$ cat src/rtl/term_pkg.sv
// Shared terminal definitions: ASCII control codes, screen geometry defaults
// and the escape-parser state encoding used by the terminal blocks.
package term_pkg;

  localparam int COLS_DEF   = 80;
  localparam int ROWS_DEF   = 24;
  localparam int COL_W_DEF  = 7;
  localparam int ROW_W_DEF  = 5;
  localparam int ADDR_W_DEF = 11;

  localparam logic [7:0] ASCII_ESC      = 8'h1B;
  localparam logic [7:0] ASCII_CR       = 8'h0D;
  localparam logic [7:0] ASCII_LF       = 8'h0A;
  localparam logic [7:0] ASCII_BS       = 8'h08;
  localparam logic [7:0] ASCII_SP       = 8'h20;
  localparam logic [7:0] ASCII_LBRACKET = 8'h5B;

  typedef enum logic [1:0] {
    ST_GROUND,
    ST_ESC,
    ST_CSI,
    ST_CLEAR
  } term_state_e;

  function automatic logic is_printable(input logic [7:0] b);
    return (b >= 8'h20) && (b <= 8'h7E);
  endfunction

  function automatic logic is_digit(input logic [7:0] b);
    return (b >= 8'h30) && (b <= 8'h39);
  endfunction

  // CSI final bytes live in 0x40..0x7E.
  function automatic logic is_final(input logic [7:0] b);
    return (b >= 8'h40) && (b <= 8'h7E);
  endfunction

endpackage

$ cat src/rtl/ansi_decoder_csi_param_acc.sv
// Two saturating decimal CSI parameter accumulators with index and digit-seen
// flags; the *_eff outputs apply the "missing or zero means 1" default.
module csi_param_acc
  import term_pkg::*;
(
  input  logic       clk,
  input  logic       rst,
  input  logic       clr,
  input  logic       digit_v,
  input  logic [3:0] digit,
  input  logic       sep,
  output logic [7:0] p0_raw,
  output logic       p0_seen,
  output logic [7:0] p0_eff,
  output logic [7:0] p1_eff
);

  logic [7:0] p0_q, p0_d;
  logic [7:0] p1_q, p1_d;
  logic       idx_q, idx_d;
  logic       seen0_q, seen0_d;
  logic       seen1_q, seen1_d;

  // 255*10+9 fits in 12 bits, so the product never wraps before the clamp.
  function automatic logic [7:0] sat_acc(input logic [7:0] p, input logic [3:0] d);
    logic [11:0] t;
    t = ({4'b0, p} * 12'd10) + {8'b0, d};
    return (t > 12'd255) ? 8'd255 : t[7:0];
  endfunction

  always_comb begin
    p0_d    = p0_q;
    p1_d    = p1_q;
    idx_d   = idx_q;
    seen0_d = seen0_q;
    seen1_d = seen1_q;
    if (clr) begin
      p0_d    = '0;
      p1_d    = '0;
      idx_d   = 1'b0;
      seen0_d = 1'b0;
      seen1_d = 1'b0;
    end else if (digit_v) begin
      if (!idx_q) begin
        p0_d    = sat_acc(p0_q, digit);
        seen0_d = 1'b1;
      end else begin
        p1_d    = sat_acc(p1_q, digit);
        seen1_d = 1'b1;
      end
    end else if (sep) begin
      idx_d = 1'b1;
    end
  end

  always_ff @(posedge clk) begin
    if (rst) begin
      p0_q    <= '0;
      p1_q    <= '0;
      idx_q   <= 1'b0;
      seen0_q <= 1'b0;
      seen1_q <= 1'b0;
    end else begin
      p0_q    <= p0_d;
      p1_q    <= p1_d;
      idx_q   <= idx_d;
      seen0_q <= seen0_d;
      seen1_q <= seen1_d;
    end
  end

  assign p0_raw  = p0_q;
  assign p0_seen = seen0_q;
  assign p0_eff  = (!seen0_q || (p0_q == 8'd0)) ? 8'd1 : p0_q;
  assign p1_eff  = (!seen1_q || (p1_q == 8'd0)) ? 8'd1 : p1_q;

endmodule

$ cat src/rtl/ansi_decoder.sv
// Terminal byte-stream decoder: printable characters become screen-cell writes,
// CR/LF/BS and CSI sequences move the cursor, ESC[2J sweeps the screen with spaces.
module ansi_decoder
  import term_pkg::*;
#(
  parameter int COLS   = COLS_DEF,
  parameter int ROWS   = ROWS_DEF,
  parameter int COL_W  = COL_W_DEF,
  parameter int ROW_W  = ROW_W_DEF,
  parameter int ADDR_W = ADDR_W_DEF
) (
  input  logic              clk,
  input  logic              rst,
  input  logic [7:0]        i_byte,
  input  logic              i_byte_v,
  output logic              o_ready,
  output logic              o_wr_en,
  output logic [ADDR_W-1:0] o_wr_addr,
  output logic [7:0]        o_wr_data,
  output logic [ROW_W-1:0]  o_cur_row,
  output logic [COL_W-1:0]  o_cur_col
);

  localparam logic [ADDR_W-1:0] LAST_ADDR = ADDR_W'(ROWS * COLS - 1);

  // Handshake: a byte transfers on a rising edge where i_byte_v && o_ready;
  // the producer keeps i_byte stable and i_byte_v high until that edge.

  term_state_e       state_q, state_d;
  logic [ROW_W-1:0]  row_q, row_d;
  logic [COL_W-1:0]  col_q, col_d;
  logic              wr_en_q, wr_en_d;
  logic [ADDR_W-1:0] wr_addr_q, wr_addr_d;
  logic [7:0]        wr_data_q, wr_data_d;
  logic              ready_q, ready_d;
  logic [ADDR_W-1:0] clr_addr_q, clr_addr_d;

  logic              accept;
  logic              acc_clr, acc_digit_v, acc_sep;
  logic [7:0]        p0_raw, p0_eff, p1_eff;
  logic              p0_seen;
  logic [ADDR_W-1:0] cur_addr;
  logic              last_col, last_row;
  logic [ROW_W-1:0]  row_next;
  int                cur_r, cur_c, n0, n1;

  csi_param_acc u_params (
    .clk     (clk),
    .rst     (rst),
    .clr     (acc_clr),
    .digit_v (acc_digit_v),
    .digit   (i_byte[3:0]),
    .sep     (acc_sep),
    .p0_raw  (p0_raw),
    .p0_seen (p0_seen),
    .p0_eff  (p0_eff),
    .p1_eff  (p1_eff)
  );

  assign accept   = i_byte_v && ready_q;
  assign cur_addr = (ADDR_W'(row_q) * ADDR_W'(COLS)) + ADDR_W'(col_q);
  assign last_col = (col_q == COL_W'(COLS - 1));
  assign last_row = (row_q == ROW_W'(ROWS - 1));
  assign row_next = last_row ? '0 : row_q + ROW_W'(1);
  assign cur_r    = int'(row_q);
  assign cur_c    = int'(col_q);
  assign n0       = int'(p0_eff);
  assign n1       = int'(p1_eff);

  always_comb begin
    state_d     = state_q;
    row_d       = row_q;
    col_d       = col_q;
    wr_en_d     = 1'b0;
    wr_addr_d   = wr_addr_q;
    wr_data_d   = wr_data_q;
    clr_addr_d  = clr_addr_q;
    acc_clr     = 1'b0;
    acc_digit_v = 1'b0;
    acc_sep     = 1'b0;

    case (state_q)
      ST_GROUND: begin
        if (accept) begin
          if (is_printable(i_byte)) begin
            wr_en_d   = 1'b1;
            wr_addr_d = cur_addr;
            wr_data_d = i_byte;
            if (last_col) begin
              col_d = '0;
              row_d = row_next;
            end else begin
              col_d = col_q + COL_W'(1);
            end
          end else if (i_byte == ASCII_CR) begin
            col_d = '0;
          end else if (i_byte == ASCII_LF) begin
            row_d = row_next;
          end else if (i_byte == ASCII_BS) begin
            col_d = (col_q == '0) ? '0 : col_q - COL_W'(1);
          end else if (i_byte == ASCII_ESC) begin
            state_d = ST_ESC;
          end
        end
      end

      ST_ESC: begin
        if (accept) begin
          if (i_byte == ASCII_LBRACKET) begin
            state_d = ST_CSI;
            acc_clr = 1'b1;
          end else begin
            state_d = ST_GROUND;
          end
        end
      end

      ST_CSI: begin
        if (accept) begin
          if (is_digit(i_byte)) begin
            acc_digit_v = 1'b1;
          end else if (i_byte == ";") begin
            acc_sep = 1'b1;
          end else if (i_byte == ASCII_ESC) begin
            state_d = ST_ESC;
          end else if (is_final(i_byte)) begin
            state_d = ST_GROUND;
            case (i_byte)
              "H", "f": begin
                row_d = ROW_W'((n0 >= ROWS) ? ROWS - 1 : n0 - 1);
                col_d = COL_W'((n1 >= COLS) ? COLS - 1 : n1 - 1);
              end
              "A": row_d = ROW_W'((n0 >= cur_r) ? 0 : cur_r - n0);
              "B": row_d = ROW_W'((cur_r + n0 >= ROWS - 1) ? ROWS - 1 : cur_r + n0);
              "C": col_d = COL_W'((cur_c + n0 >= COLS - 1) ? COLS - 1 : cur_c + n0);
              "D": col_d = COL_W'((n0 >= cur_c) ? 0 : cur_c - n0);
              "J": begin
                // Only an explicit "2" clears; a defaulted parameter does not.
                if (p0_seen && (p0_raw == 8'd2)) begin
                  state_d    = ST_CLEAR;
                  clr_addr_d = '0;
                end
              end
              default: ;
            endcase
          end
        end
      end

      ST_CLEAR: begin
        wr_en_d   = 1'b1;
        wr_addr_d = clr_addr_q;
        wr_data_d = ASCII_SP;
        if (clr_addr_q == LAST_ADDR) begin
          state_d    = ST_GROUND;
          row_d      = '0;
          col_d      = '0;
          clr_addr_d = '0;
        end else begin
          clr_addr_d = clr_addr_q + ADDR_W'(1);
        end
      end

      default: state_d = ST_GROUND;
    endcase

    ready_d = (state_d != ST_CLEAR);
  end

  always_ff @(posedge clk) begin
    if (rst) begin
      state_q    <= ST_GROUND;
      row_q      <= '0;
      col_q      <= '0;
      wr_en_q    <= 1'b0;
      wr_addr_q  <= '0;
      wr_data_q  <= '0;
      ready_q    <= 1'b1;
      clr_addr_q <= '0;
    end else begin
      state_q    <= state_d;
      row_q      <= row_d;
      col_q      <= col_d;
      wr_en_q    <= wr_en_d;
      wr_addr_q  <= wr_addr_d;
      wr_data_q  <= wr_data_d;
      ready_q    <= ready_d;
      clr_addr_q <= clr_addr_d;
    end
  end

  assign o_ready   = ready_q;
  assign o_wr_en   = wr_en_q;
  assign o_wr_addr = wr_addr_q;
  assign o_wr_data = wr_data_q;
  assign o_cur_row = row_q;
  assign o_cur_col = col_q;

endmodule

$ cat config.mk
export PLATFORM = ihp-sg13g2
export DESIGN_NAME = ansi_decoder
export DESIGN_NICKNAME = d
export VERILOG_FILES = /design/src/rtl/term_pkg.sv /design/src/rtl/ansi_decoder_csi_param_acc.sv /design/src/rtl/ansi_decoder.sv
export SDC_FILE = /design/constraint.sdc
export NUM_CORES = 1
export LEC_CHECK = 0
export BUFFER_PORTS_ARGS = -buffer_cell sg13g2_buf_2
export CORE_UTILIZATION = 64
export CTS_CLUSTER_DIAMETER = 60
export CTS_CLUSTER_SIZE = 8
export DETAILED_ROUTE_END_ITERATION = 7
export PLACE_DENSITY = 0.88
export SLEW_MARGIN = 20
export SYNTH_ARGS = -nofsm -noshare
export SYNTH_HDL_FRONTEND = slang
export SYNTH_SLANG_ARGS = --single-unit
$ cat constraint.sdc
create_clock -name clk -period 2.26 [get_ports clk]
set_input_delay 0.565 -clock clk [delete_from_list [all_inputs] [get_ports clk]]
set_output_delay 0.565 -clock clk [all_outputs]
set_load 0.05 [all_outputs]
==> results.yml, run 1 <==
drt:
  length_of_routed_metal4_wiring_microns: 2970
  detail_route.drc_violations: 0
  vias_per_cell: 6.89
  routed-wl-metal3_microns: 13700
  route.detailed.wl_per_inst_microns: 25.5
  via_count: 8570
  detail-route-antenna-nets: 0
  wl_metal2_microns: 14800
  detail_route.first_pass.iterations: 5
  finalWirelength_microns: 31700
  drt_first_iter_violations: 965
grt:
  groute.usage.overall_pct: 13.9
  grt_pass1_vias: 8114
  grt_overflow: 0
  antenna_found_initial: 0
  grt_pass1_wl_microns: 51700
  grt_start_max_net_pins: 17
cts:
  bufs_on_longest_clock_path: 2
  clock_pin_slew_on_the_worst_setup_and_hold_paths_ns: 0.03
  postCtsSetupBuffers: 0
  clock_latency_ns: 0.30
  cts.sink_count: 65
  cts.htree.levels: 4
  holdBufCountCts: 0
  postCtsResizedCells: 0
  cts-root-buf: "sg13g2_buf_8"
  number_of_buffers_created_by_cts: 17
  cts_tree: "built"
floorplan:
  nWellTaps: 0
  core_area_sq_um: 19900
  die_width_microns: 177
  initial_utilization_pct: 65.3
  die_height_microns: 177
  row_count: 37
  dieArea_sq_um: 31500
  num_io_pins: 44
pwr:
  clockPowerShare_pct: 44.8
  comb_power_share_pct: 9.3
  power.net_switching_mw: 0.694
  fin_total_pwr_mw: 3.45
  switching_share_pct: 20.1
  ir_drop_mv: 10.7
  reported_leakage_power_nw: 399
  share_seq_of_total_power_pct: 45.9
  power_density_nw_per_um2: 235
  power_report.internal_total_mw: 2.76
sta:
  layout_worst_path_cycle_share_pct: 92.2
  slew_headroom_pct: 85.3
  period_needed_ns: 2.08
  drv_fanout: 1
  hold-worst-slack_ns: 0.281
  timing.setup.tns_ns: 0
  worstMarginPinSlew_ns: 0.367
  post-route-worst-setup-slack_ns: 0.177
  report.final.slew_viol_count: 0
  finalHoldViolations: 0
  report.final.setup_viol: 0
  fmax_ghz: 0.480
  fin_skew_ns: 0.00869
  rsz0062_at_grt: "false"
finish:
  fin_nets: 1241
  num_antenna_cells: 0
  layout.filler_cells: 945
  final_cell_area_sq_um: 14700
  layout_common_cells: "sg13g2_buf_1, sg13g2_o21ai_1, sg13g2_nand2_1, sg13g2_a21oi_1, sg13g2_nor2_1"
  final_layout_size_suffix_gt1_share_pct: 6.28
  layout.cells.most_common: "sg13g2_buf_1"
  area_growth_syn_to_layout_pct: 13.3
  instances_no_fill: 1243
  postLayoutCoreUtil_pct: 74.0
setup_path:
  critical_path.startpoint_type: "register"
  startpoint: "u_params.p0_seen$_SDFFE_PP0P_"
  arrival_time_worst_endpoint_ns: 2.23
  reg2reg_slack_ns: 0.18
  largest_driver_fanout_on_the_critical_path: 8
  worst-endpoint-required_ns: 2.41
  timing_worst_setup_path_type: "register to register"
  regToRegStartpoint: "u_params.p0_seen$_SDFFE_PP0P_"
  setup.worst_path.end_class: "register"
placement:
  post-place-cells: 1211
  port_buffers: 43
  post-place-ws_ns: 0.123
  gp_routability_congestion: 0.536
  placed_cell_area_sq_um: 13900
  detailed_place_hpwl_microns: 24000
synthesis:
  synth_cell_type_count: 32
  synth.top_cell.area_share_pct: 24.5
  sequential_element_share_of_the_synthesized_area_pct: 24.5
  synth_area_sq_um: 13000
  yosys_most_used_dff: "sg13g2_dfrbpq_1"
  yosysWarnings: 1
  yosysTopAreaCell: "sg13g2_dfrbpq_1"
  synthesis.instances: 1099
  ys_ff_latch: 65
  avgSynthCellArea_sq_um: 11.8
  synth.area.top_cells: "sg13g2_dfrbpq_1, sg13g2_o21ai_1, sg13g2_a21oi_1"
run_status:
  outcome: "complete, but fails checks"
  violations_in_the_final_reports: "max-fanout violations"
worst_hold_path:
  hp-class: "register to register"
  hp-start: "o_wr_data[7]$_SDFFE_PP0P_"
run:
  cap_viol_max_count: 0
registers in the layout, summed over array words and instances, names as in the netlist:
| signal | flops |
|---|---|
| o_cur_col | 7 |
| u_params.idx_q | 1 |
| o_cur_row | 5 |
| state_q | 2 |
| clr_addr_q | 11 |
| o_ready | 1 |
| u_params.p0_raw | 8 |
| o_wr_en | 1 |
| o_wr_addr | 11 |
| u_params.seen1_q | 1 |
| o_wr_data | 8 |
| u_params.p0_seen | 1 |
| u_params.p1_q | 8 |
cell usage after synthesis (27+ instances only):
library cell,count
sg13g2_o21ai_1,115
sg13g2_a221oi_1,36
sg13g2_nand2b_1,27
sg13g2_nand2_1,104
sg13g2_dfrbpq_1,65
sg13g2_buf_1,111
sg13g2_inv_1,37
sg13g2_a21oi_1,101
sg13g2_nor3_1,37
sg13g2_and2_1,36
sg13g2_nor2_1,92
sg13g2_nand3_1,42
sg13g2_xnor2_1,51
sg13g2_a22oi_1,51
sg13g2_nor2b_1,30
cell families (layout without fill, tap and decap cells):
group,count (synthesis),in the layout,synth area share [%]
DFF,65,65,24.5
muxes,4,4,0.559
other,1,65,0.0559
buffers and inverters,165,245,9.07
and+or+nand+nor,464,464,31.9
AOI/OAI and AO/OA,328,328,25.9
xor gates and xnor gates,72,72,8.05
final cells by class:
class | instances | area (sq um) | area share [%]
Clock inverter | 15 | 81.6 | 0.555
Tie cell | 65 | 472 | 3.21
Timing Repair Buffer | 176 | 1390 | 9.44
Clock buffer | 17 | 749 | 5.09
Inverter | 37 | 201 | 1.37
Sequential cell | 65 | 3190 | 21.7
Multi-Input combinational cell | 868 | 8630 | 58.7
critical path: stages (launching register included):
cell	delay (ns)
sg13g2_dfrbpq_1	0.24
sg13g2_buf_1	0.20
sg13g2_inv_1	0.19
sg13g2_nor2_1	0.11
sg13g2_a22oi_1	0.17
sg13g2_a221oi_1	0.18
sg13g2_nand2_1	0.15
sg13g2_and4_1	0.15
sg13g2_nor4_2	0.22
sg13g2_nand4_1	0.16
sg13g2_a221oi_1	0.16
worst paths after layout:
path | depth (start not counted) | end
max | 10 | o_cur_col[6]$_SDFFE_PP0P_
min | 1 | o_wr_data[7]$_SDFFE_PP0P_
max reg2reg | 10 | o_cur_col[6]$_SDFFE_PP0P_
min reg2reg | 1 | o_wr_data[7]$_SDFFE_PP0P_
power groups by stage:
| stage | clock network (mW) | registers [mW] | logic [mW] |
|---|---|---|---|
| floorplan | 0 | 1.62 | 0.206 |
| global placement | 0 | 1.60 | 0.302 |
| detailed placement | 0 | 1.60 | 0.305 |
| CTS | 1.56 | 1.59 | 0.309 |
| global route | 1.61 | 1.59 | 0.348 |
| finish | 1.55 | 1.59 | 0.321 |
layer usage:
metal | global-route usage [%] | share of wire (%) | vias to the layer above
Metal5 | 0.0567 | 0.54 | -
Metal4 | 1.18 | 9.4 | 30
Metal3 | 20.8 | 43 | 528
Metal2 | 35.0 | 47 | 3906
Metal1 | - | - | 4106
Note: power is estimated with default switching activity, not from simulation.
==> inputs of run 2 (changes only) <==
Settings changed: ABC_CLOCK_PERIOD_IN_PS from default to 2260, CTS_CLUSTER_SIZE 8 to 7, REMOVE_ABC_BUFFERS from default to 1.
==> run 2 against run 1 <==
Net effect:
- the run still ends with max-fanout violations unresolved
- non-clock buffer count unchanged
- global-route usage is 0.52 points lower
- first-iteration DRC count shrank 10%
- hold slack better by 0.011 ns
- critical path depth unchanged
- worst setup slack got worse by 0.026 ns
- power about the same
- sequential cell count unchanged
- highest routed layer unchanged
==> results.yml, run 2 (synthesized netlist as in run 1, its figures left out) <==
cts:
  postCtsSetupBuffers: 0
  cts-root-buf: "sg13g2_buf_8"
  bufs_on_longest_clock_path: 2
  number_of_buffers_created_by_cts: 17
  cts_tree: "built"
  cts.htree.levels: 4
  clock_pin_slew_on_the_worst_setup_and_hold_paths_ns: 0.03
  clock_latency_ns: 0.30
  cts.sink_count: 65
placement:
  detailed_place_hpwl_microns: 24300
  placed_cell_area_sq_um: 13800
  post-place-ws_ns: 0.0555
  gp_routability_congestion: 0.537
  port_buffers: 43
  post-place-cells: 1211
sta:
  finalHoldViolations: 0
  worstMarginPinSlew_ns: 0.382
  fin_skew_ns: 0.00678
  drv_fanout: 1
  slew_headroom_pct: 84.8
  report.final.setup_viol: 0
  period_needed_ns: 2.11
  fmax_ghz: 0.474
  timing.setup.tns_ns: 0
  post-route-worst-setup-slack_ns: 0.151
  layout_worst_path_cycle_share_pct: 93.3
  hold-worst-slack_ns: 0.291
  report.final.slew_viol_count: 0
setup_path:
  timing.critical_path.max_delay_family: "compound AO/OA/AOI/OAI gates"
  critical_path_buf_inv_count: 1
  largest_driver_fanout_on_the_critical_path: 8
  cpPeakStageDelay_ns: 0.23
  cell_type_with_the_highest_occurrence_count_on_the_critical_path: "sg13g2_a221oi_1"
  setup.worst_path.end_class: "register"
  critical_path.startpoint_type: "register"
  critPathSlowestCell: "sg13g2_dfrbpq_1"
  timing_worst_setup_path_type: "register to register"
  worst-endpoint-required_ns: 2.41
  arrival_time_worst_endpoint_ns: 2.25
  critical_path.cell_chain: "buf_1, nor3_1, a21oi_1, a22oi_1, a221oi_1, nand2_2, and4_1, nor4_1, nand4_1, a221oi_1"
grt:
  groute.usage.overall_pct: 13.3
  antenna_found_initial: 0
  grt_overflow: 0
  grt_pass1_wl_microns: 50000
  grt_start_max_net_pins: 17
  grt_pass1_vias: 7832
run_status:
  violations_in_the_final_reports: "max-fanout violations"
  outcome: "complete, but fails checks"
floorplan:
  num_io_pins: 44
  nWellTaps: 0
  core_area_sq_um: 19900
  initial_utilization_pct: 65.3
  die_height_microns: 177
  dieArea_sq_um: 31500
  row_count: 37
  die_width_microns: 177
worst_hold_path:
  hp-class: "register to register"
finish:
  postLayoutCoreUtil_pct: 73.8
  layout.cells.most_common: "sg13g2_buf_1"
  fin_nets: 1241
  layout_common_cells: "sg13g2_buf_1, sg13g2_o21ai_1, sg13g2_nand2_1, sg13g2_a21oi_1, sg13g2_nor2_1"
  area_growth_syn_to_layout_pct: 13.0
  final_layout_size_suffix_gt1_share_pct: 5.79
  final_cell_area_sq_um: 14700
  num_antenna_cells: 0
  instances_no_fill: 1243
drt:
  route.detailed.wl_per_inst_microns: 25.1
  vias_per_cell: 6.89
  routed-wl-metal3_microns: 12900
  finalWirelength_microns: 31300
  detail_route.first_pass.iterations: 5
  drt_first_iter_violations: 865
  via_count: 8562
  wl_metal2_microns: 15200
  length_of_routed_metal4_wiring_microns: 3060
  detail_route.drc_violations: 0
  detail-route-antenna-nets: 0
pwr:
  power.net_switching_mw: 0.697
  power_report.internal_total_mw: 2.76
  power_density_nw_per_um2: 236
  share_seq_of_total_power_pct: 45.9
  fin_total_pwr_mw: 3.45
  switching_share_pct: 20.2
  comb_power_share_pct: 9.2
  clockPowerShare_pct: 44.9
  ir_drop_mv: 6.06
  reported_leakage_power_nw: 403
run:
  cap_viol_max_count: 0
==> run 2: worst register-to-register path: stages, from the launching register on <==
cell and delay, ns:
sg13g2_dfrbpq_1 0.23, sg13g2_buf_1 0.18, sg13g2_nor3_1 0.09, sg13g2_a21oi_1 0.21, sg13g2_a22oi_1 0.21, sg13g2_a221oi_1 0.23, sg13g2_nand2_2 0.14, sg13g2_and4_1 0.13
sg13g2_nor4_1 0.23, sg13g2_nand4_1 0.16, sg13g2_a221oi_1 0.15
==> run 2: final cells by class <==
cell class / count / area, sq um
timing repair buffer: 176 / 1360
tie: 65 / 472
inverter: 37 / 201
clock buffer: 17 / 749
multi-input combinational: 868 / 8610
sequential: 65 / 3180
fill: 953 / 5200
clock inverter: 15 / 81.6
==> run 2: repair_timing <==
item / 4_1_cts / 5_1_grt
endpoints found under the setup margin: 0 / 1
resized for setup: 0 / 1
hold buffers: 0 / 0
==> run 2: worst paths after layout <==
check	startpoint	to	slack, ns	depth (start not counted)
worst max-delay path	u_params.p0_raw[2]$_SDFFE_PP0P_	o_cur_col[6]$_SDFFE_PP0P_	0.15	10
worst min-delay path	o_wr_data[7]$_SDFFE_PP0P_	o_wr_data[7]$_SDFFE_PP0P_	0.29	1
worst max register to register	u_params.p0_raw[2]$_SDFFE_PP0P_	o_cur_col[6]$_SDFFE_PP0P_	0.15	10
worst min register to register	o_wr_data[7]$_SDFFE_PP0P_	o_wr_data[7]$_SDFFE_PP0P_	0.29	1
==> run 2: metal layers <==
layer	vias to the layer above	track usage, %	share of wire (%)
Metal5	-	0.0340	0.16
Metal1	4106	-	-
Metal3	567	19.2	41
Metal4	7	1.01	9.8
Metal2	3882	35.0	49
==> run 2: power groups by stage <==
stage	registers (mW)	clock network [mW]	logic, mW
after global placement	1.60	0	0.299
after CTS	1.59	1.56	0.307
after floorplan	1.63	0	0.162
after global routing	1.59	1.61	0.343
final	1.59	1.55	0.317
after detailed placement	1.60	0	0.305
==> inputs of run 3 (changes only) <==
Settings changed: RECOVER_POWER from default to 25.
==> run 3 against run 2 <==
Net effect:
- the run still ends with max-fanout violations unresolved
- final cell count unchanged
- sequential cell count did not move
- via count decreased by 0.69%
- sequential share of layout area increased by 0.065 points
- combinational power hardly changed
- die area is the same
- power fell by 0.15%
- hold slack lost 0.0029 ns
- clock skew about the same
- clock-buffer cell count unchanged
- core utilization is 0.22 points lower
- largest cell class unchanged
- largest power group unchanged
- highest routed layer unchanged
==> results.yml, run 3 (synthesized netlist as in run 1, its figures left out) <==
run_status:
  outcome: "complete, but fails checks"
  violations_in_the_final_reports: "max-fanout violations"
sta:
  timing.setup.tns_ns: 0
  report.final.setup_viol: 0
  finalHoldViolations: 0
  layout_worst_path_cycle_share_pct: 94.8
  slew_headroom_pct: 84.7
  fin_skew_ns: 0.00635
  worstMarginPinSlew_ns: 0.384
  report.final.slew_viol_count: 0
  period_needed_ns: 2.14
  drv_fanout: 1
  fmax_ghz: 0.467
placement:
  post-place-cells: 1211
  placed_cell_area_sq_um: 13800
  port_buffers: 43
  gp_routability_congestion: 0.537
  detailed_place_hpwl_microns: 24300
floorplan:
  core_area_sq_um: 19900
  initial_utilization_pct: 65.3
  die_height_microns: 177
  num_io_pins: 44
  nWellTaps: 0
  die_width_microns: 177
  row_count: 37
  dieArea_sq_um: 31500
setup_path:
  reg2reg_slack_ns: 0.12
  regToRegStartpoint: "u_params.p0_raw[6]$_SDFFE_PP0P_"
  timing_worst_setup_path_type: "register to register"
  critical_path.startpoint_type: "register"
  worst-endpoint-required_ns: 2.40
  arrival_time_worst_endpoint_ns: 2.28
  setup.worst_path.end_class: "register"
  timing.reg2reg.worst_path_depth: 9
  worst_r2r_end: "o_cur_col[6]$_SDFFE_PP0P_"
  largest_driver_fanout_on_the_critical_path: 7
grt:
  grt_pass1_vias: 7832
  grt_overflow: 0
  grt_pass1_wl_microns: 50000
  antenna_found_initial: 0
  groute.usage.overall_pct: 13.3
  grt_start_max_net_pins: 17
run:
  cap_viol_max_count: 0
finish:
  final_cell_area_sq_um: 14600
  final_layout_size_suffix_gt1_share_pct: 3.86
  instances_no_fill: 1243
  fin_nets: 1241
  layout_common_cells: "sg13g2_buf_1, sg13g2_o21ai_1, sg13g2_nand2_1, sg13g2_a21oi_1, sg13g2_nor2_1"
  postLayoutCoreUtil_pct: 73.6
  num_antenna_cells: 0
  area_growth_syn_to_layout_pct: 12.7
  layout.cells.most_common: "sg13g2_buf_1"
cts:
  cts.sink_count: 65
  postCtsSetupBuffers: 0
  holdBufCountCts: 0
  clock_latency_ns: 0.30
  clock_pin_slew_on_the_worst_setup_and_hold_paths_ns: 0.03
  postCtsResizedCells: 0
  cts_tree: "built"
  number_of_buffers_created_by_cts: 17
  cts-root-buf: "sg13g2_buf_8"
  bufs_on_longest_clock_path: 2
  cts.htree.levels: 4
pwr:
  comb_power_share_pct: 9.1
  switching_share_pct: 20.1
  share_seq_of_total_power_pct: 46.0
  clockPowerShare_pct: 44.9
  power_density_nw_per_um2: 236
  ir_drop_mv: 6.07
  fin_total_pwr_mw: 3.45
  reported_leakage_power_nw: 401
  power_report.internal_total_mw: 2.76
  power.net_switching_mw: 0.694
worst_hold_path:
  hp-class: "register to register"
  worstHoldPathCells: 1
  hold_path_end: "o_wr_data[7]$_SDFFE_PP0P_"
  hp-start: "o_wr_data[7]$_SDFFE_PP0P_"
drt:
  detail_route.first_pass.iterations: 5
  detail_route.drc_violations: 0
  detail-route-antenna-nets: 0
  vias_per_cell: 6.84
  via_count: 8503
  finalWirelength_microns: 31200
  route.detailed.wl_per_inst_microns: 25.1
  drt_first_iter_violations: 852
run 3: cell types whose count changed in the layout (fill, tap and decap cells not counted):
cell | previous run | this run
sg13g2_buf_1 | 128 | 152
sg13g2_buf_2 | 48 | 24
run 3: layout make-up:
cell class	count	area, sq um
clock buffers	17	749
multi-input cells	868	8610
repair buffers	176	1320
inverters	37	201
fillers	972	5250
flip-flops and latches	65	3180
clock inverters	15	81.6
tie cells	65	472
run 3: how the worst max path moves through the flow:
stage	startpoint	to	slack (ns)	cells after the start
after floorplan	i_byte[4]	o_wr_addr[10]$_SDFFE_PP0P_	-0.62	7
final	u_params.p0_raw[6]$_SDFFE_PP0P_	o_cur_col[6]$_SDFFE_PP0P_	0.12	9
after global routing	u_params.p0_raw[2]$_SDFFE_PP0P_	o_cur_col[6]$_SDFFE_PP0P_	-0.007	10
after global placement	i_byte[1]	o_cur_col[1]$_SDFFE_PP0P_	0.09	11
after CTS	u_params.p0_raw[2]$_SDFFE_PP0P_	o_cur_col[6]$_SDFFE_PP0P_	0.17	10
after detailed placement	i_byte[1]	o_cur_col[1]$_SDFFE_PP0P_	0.06	11
run 3: power groups by stage:
stage | Clock [mW] | Combinational, mW | Sequential, mW
finish | 1.55 | 0.314 | 1.59
CTS | 1.56 | 0.307 | 1.59
floorplan | 0 | 0.162 | 1.63
global route | 1.61 | 0.341 | 1.59
detailed placement | 0 | 0.305 | 1.60
global placement | 0 | 0.299 | 1.60
run 3: per-layer routing:
metal   wire [microns]  share of wire (%)  GRT usage (%)
Metal4            3060                9.8           1.01
Metal5              86               0.28         0.0340
Metal2           15300                 49           35.0
Metal3           12800                 41           19.2
run 3: critical path, stage by stage, from the launching register on:
cell             delay (ns)
sg13g2_dfrbpq_1        0.25
sg13g2_nor3_2          0.25
sg13g2_a21oi_2         0.19
sg13g2_a221oi_1        0.37
sg13g2_a221oi_1        0.20
sg13g2_nand2_2         0.11
sg13g2_a221oi_1        0.07
sg13g2_nor4_1          0.25
sg13g2_nand4_1         0.16
sg13g2_a221oi_1        0.16
run 3: metrics by stage:
step           hold WS (ns)  setup slack (ns)
4_1_cts               0.295             0.169
5_1_grt               0.307          -0.00697
3_3_place_gp          0.284            0.0873
2_1_floorplan         0.271            -0.621
6_report              0.288             0.117
3_5_place_dp          0.289            0.0555
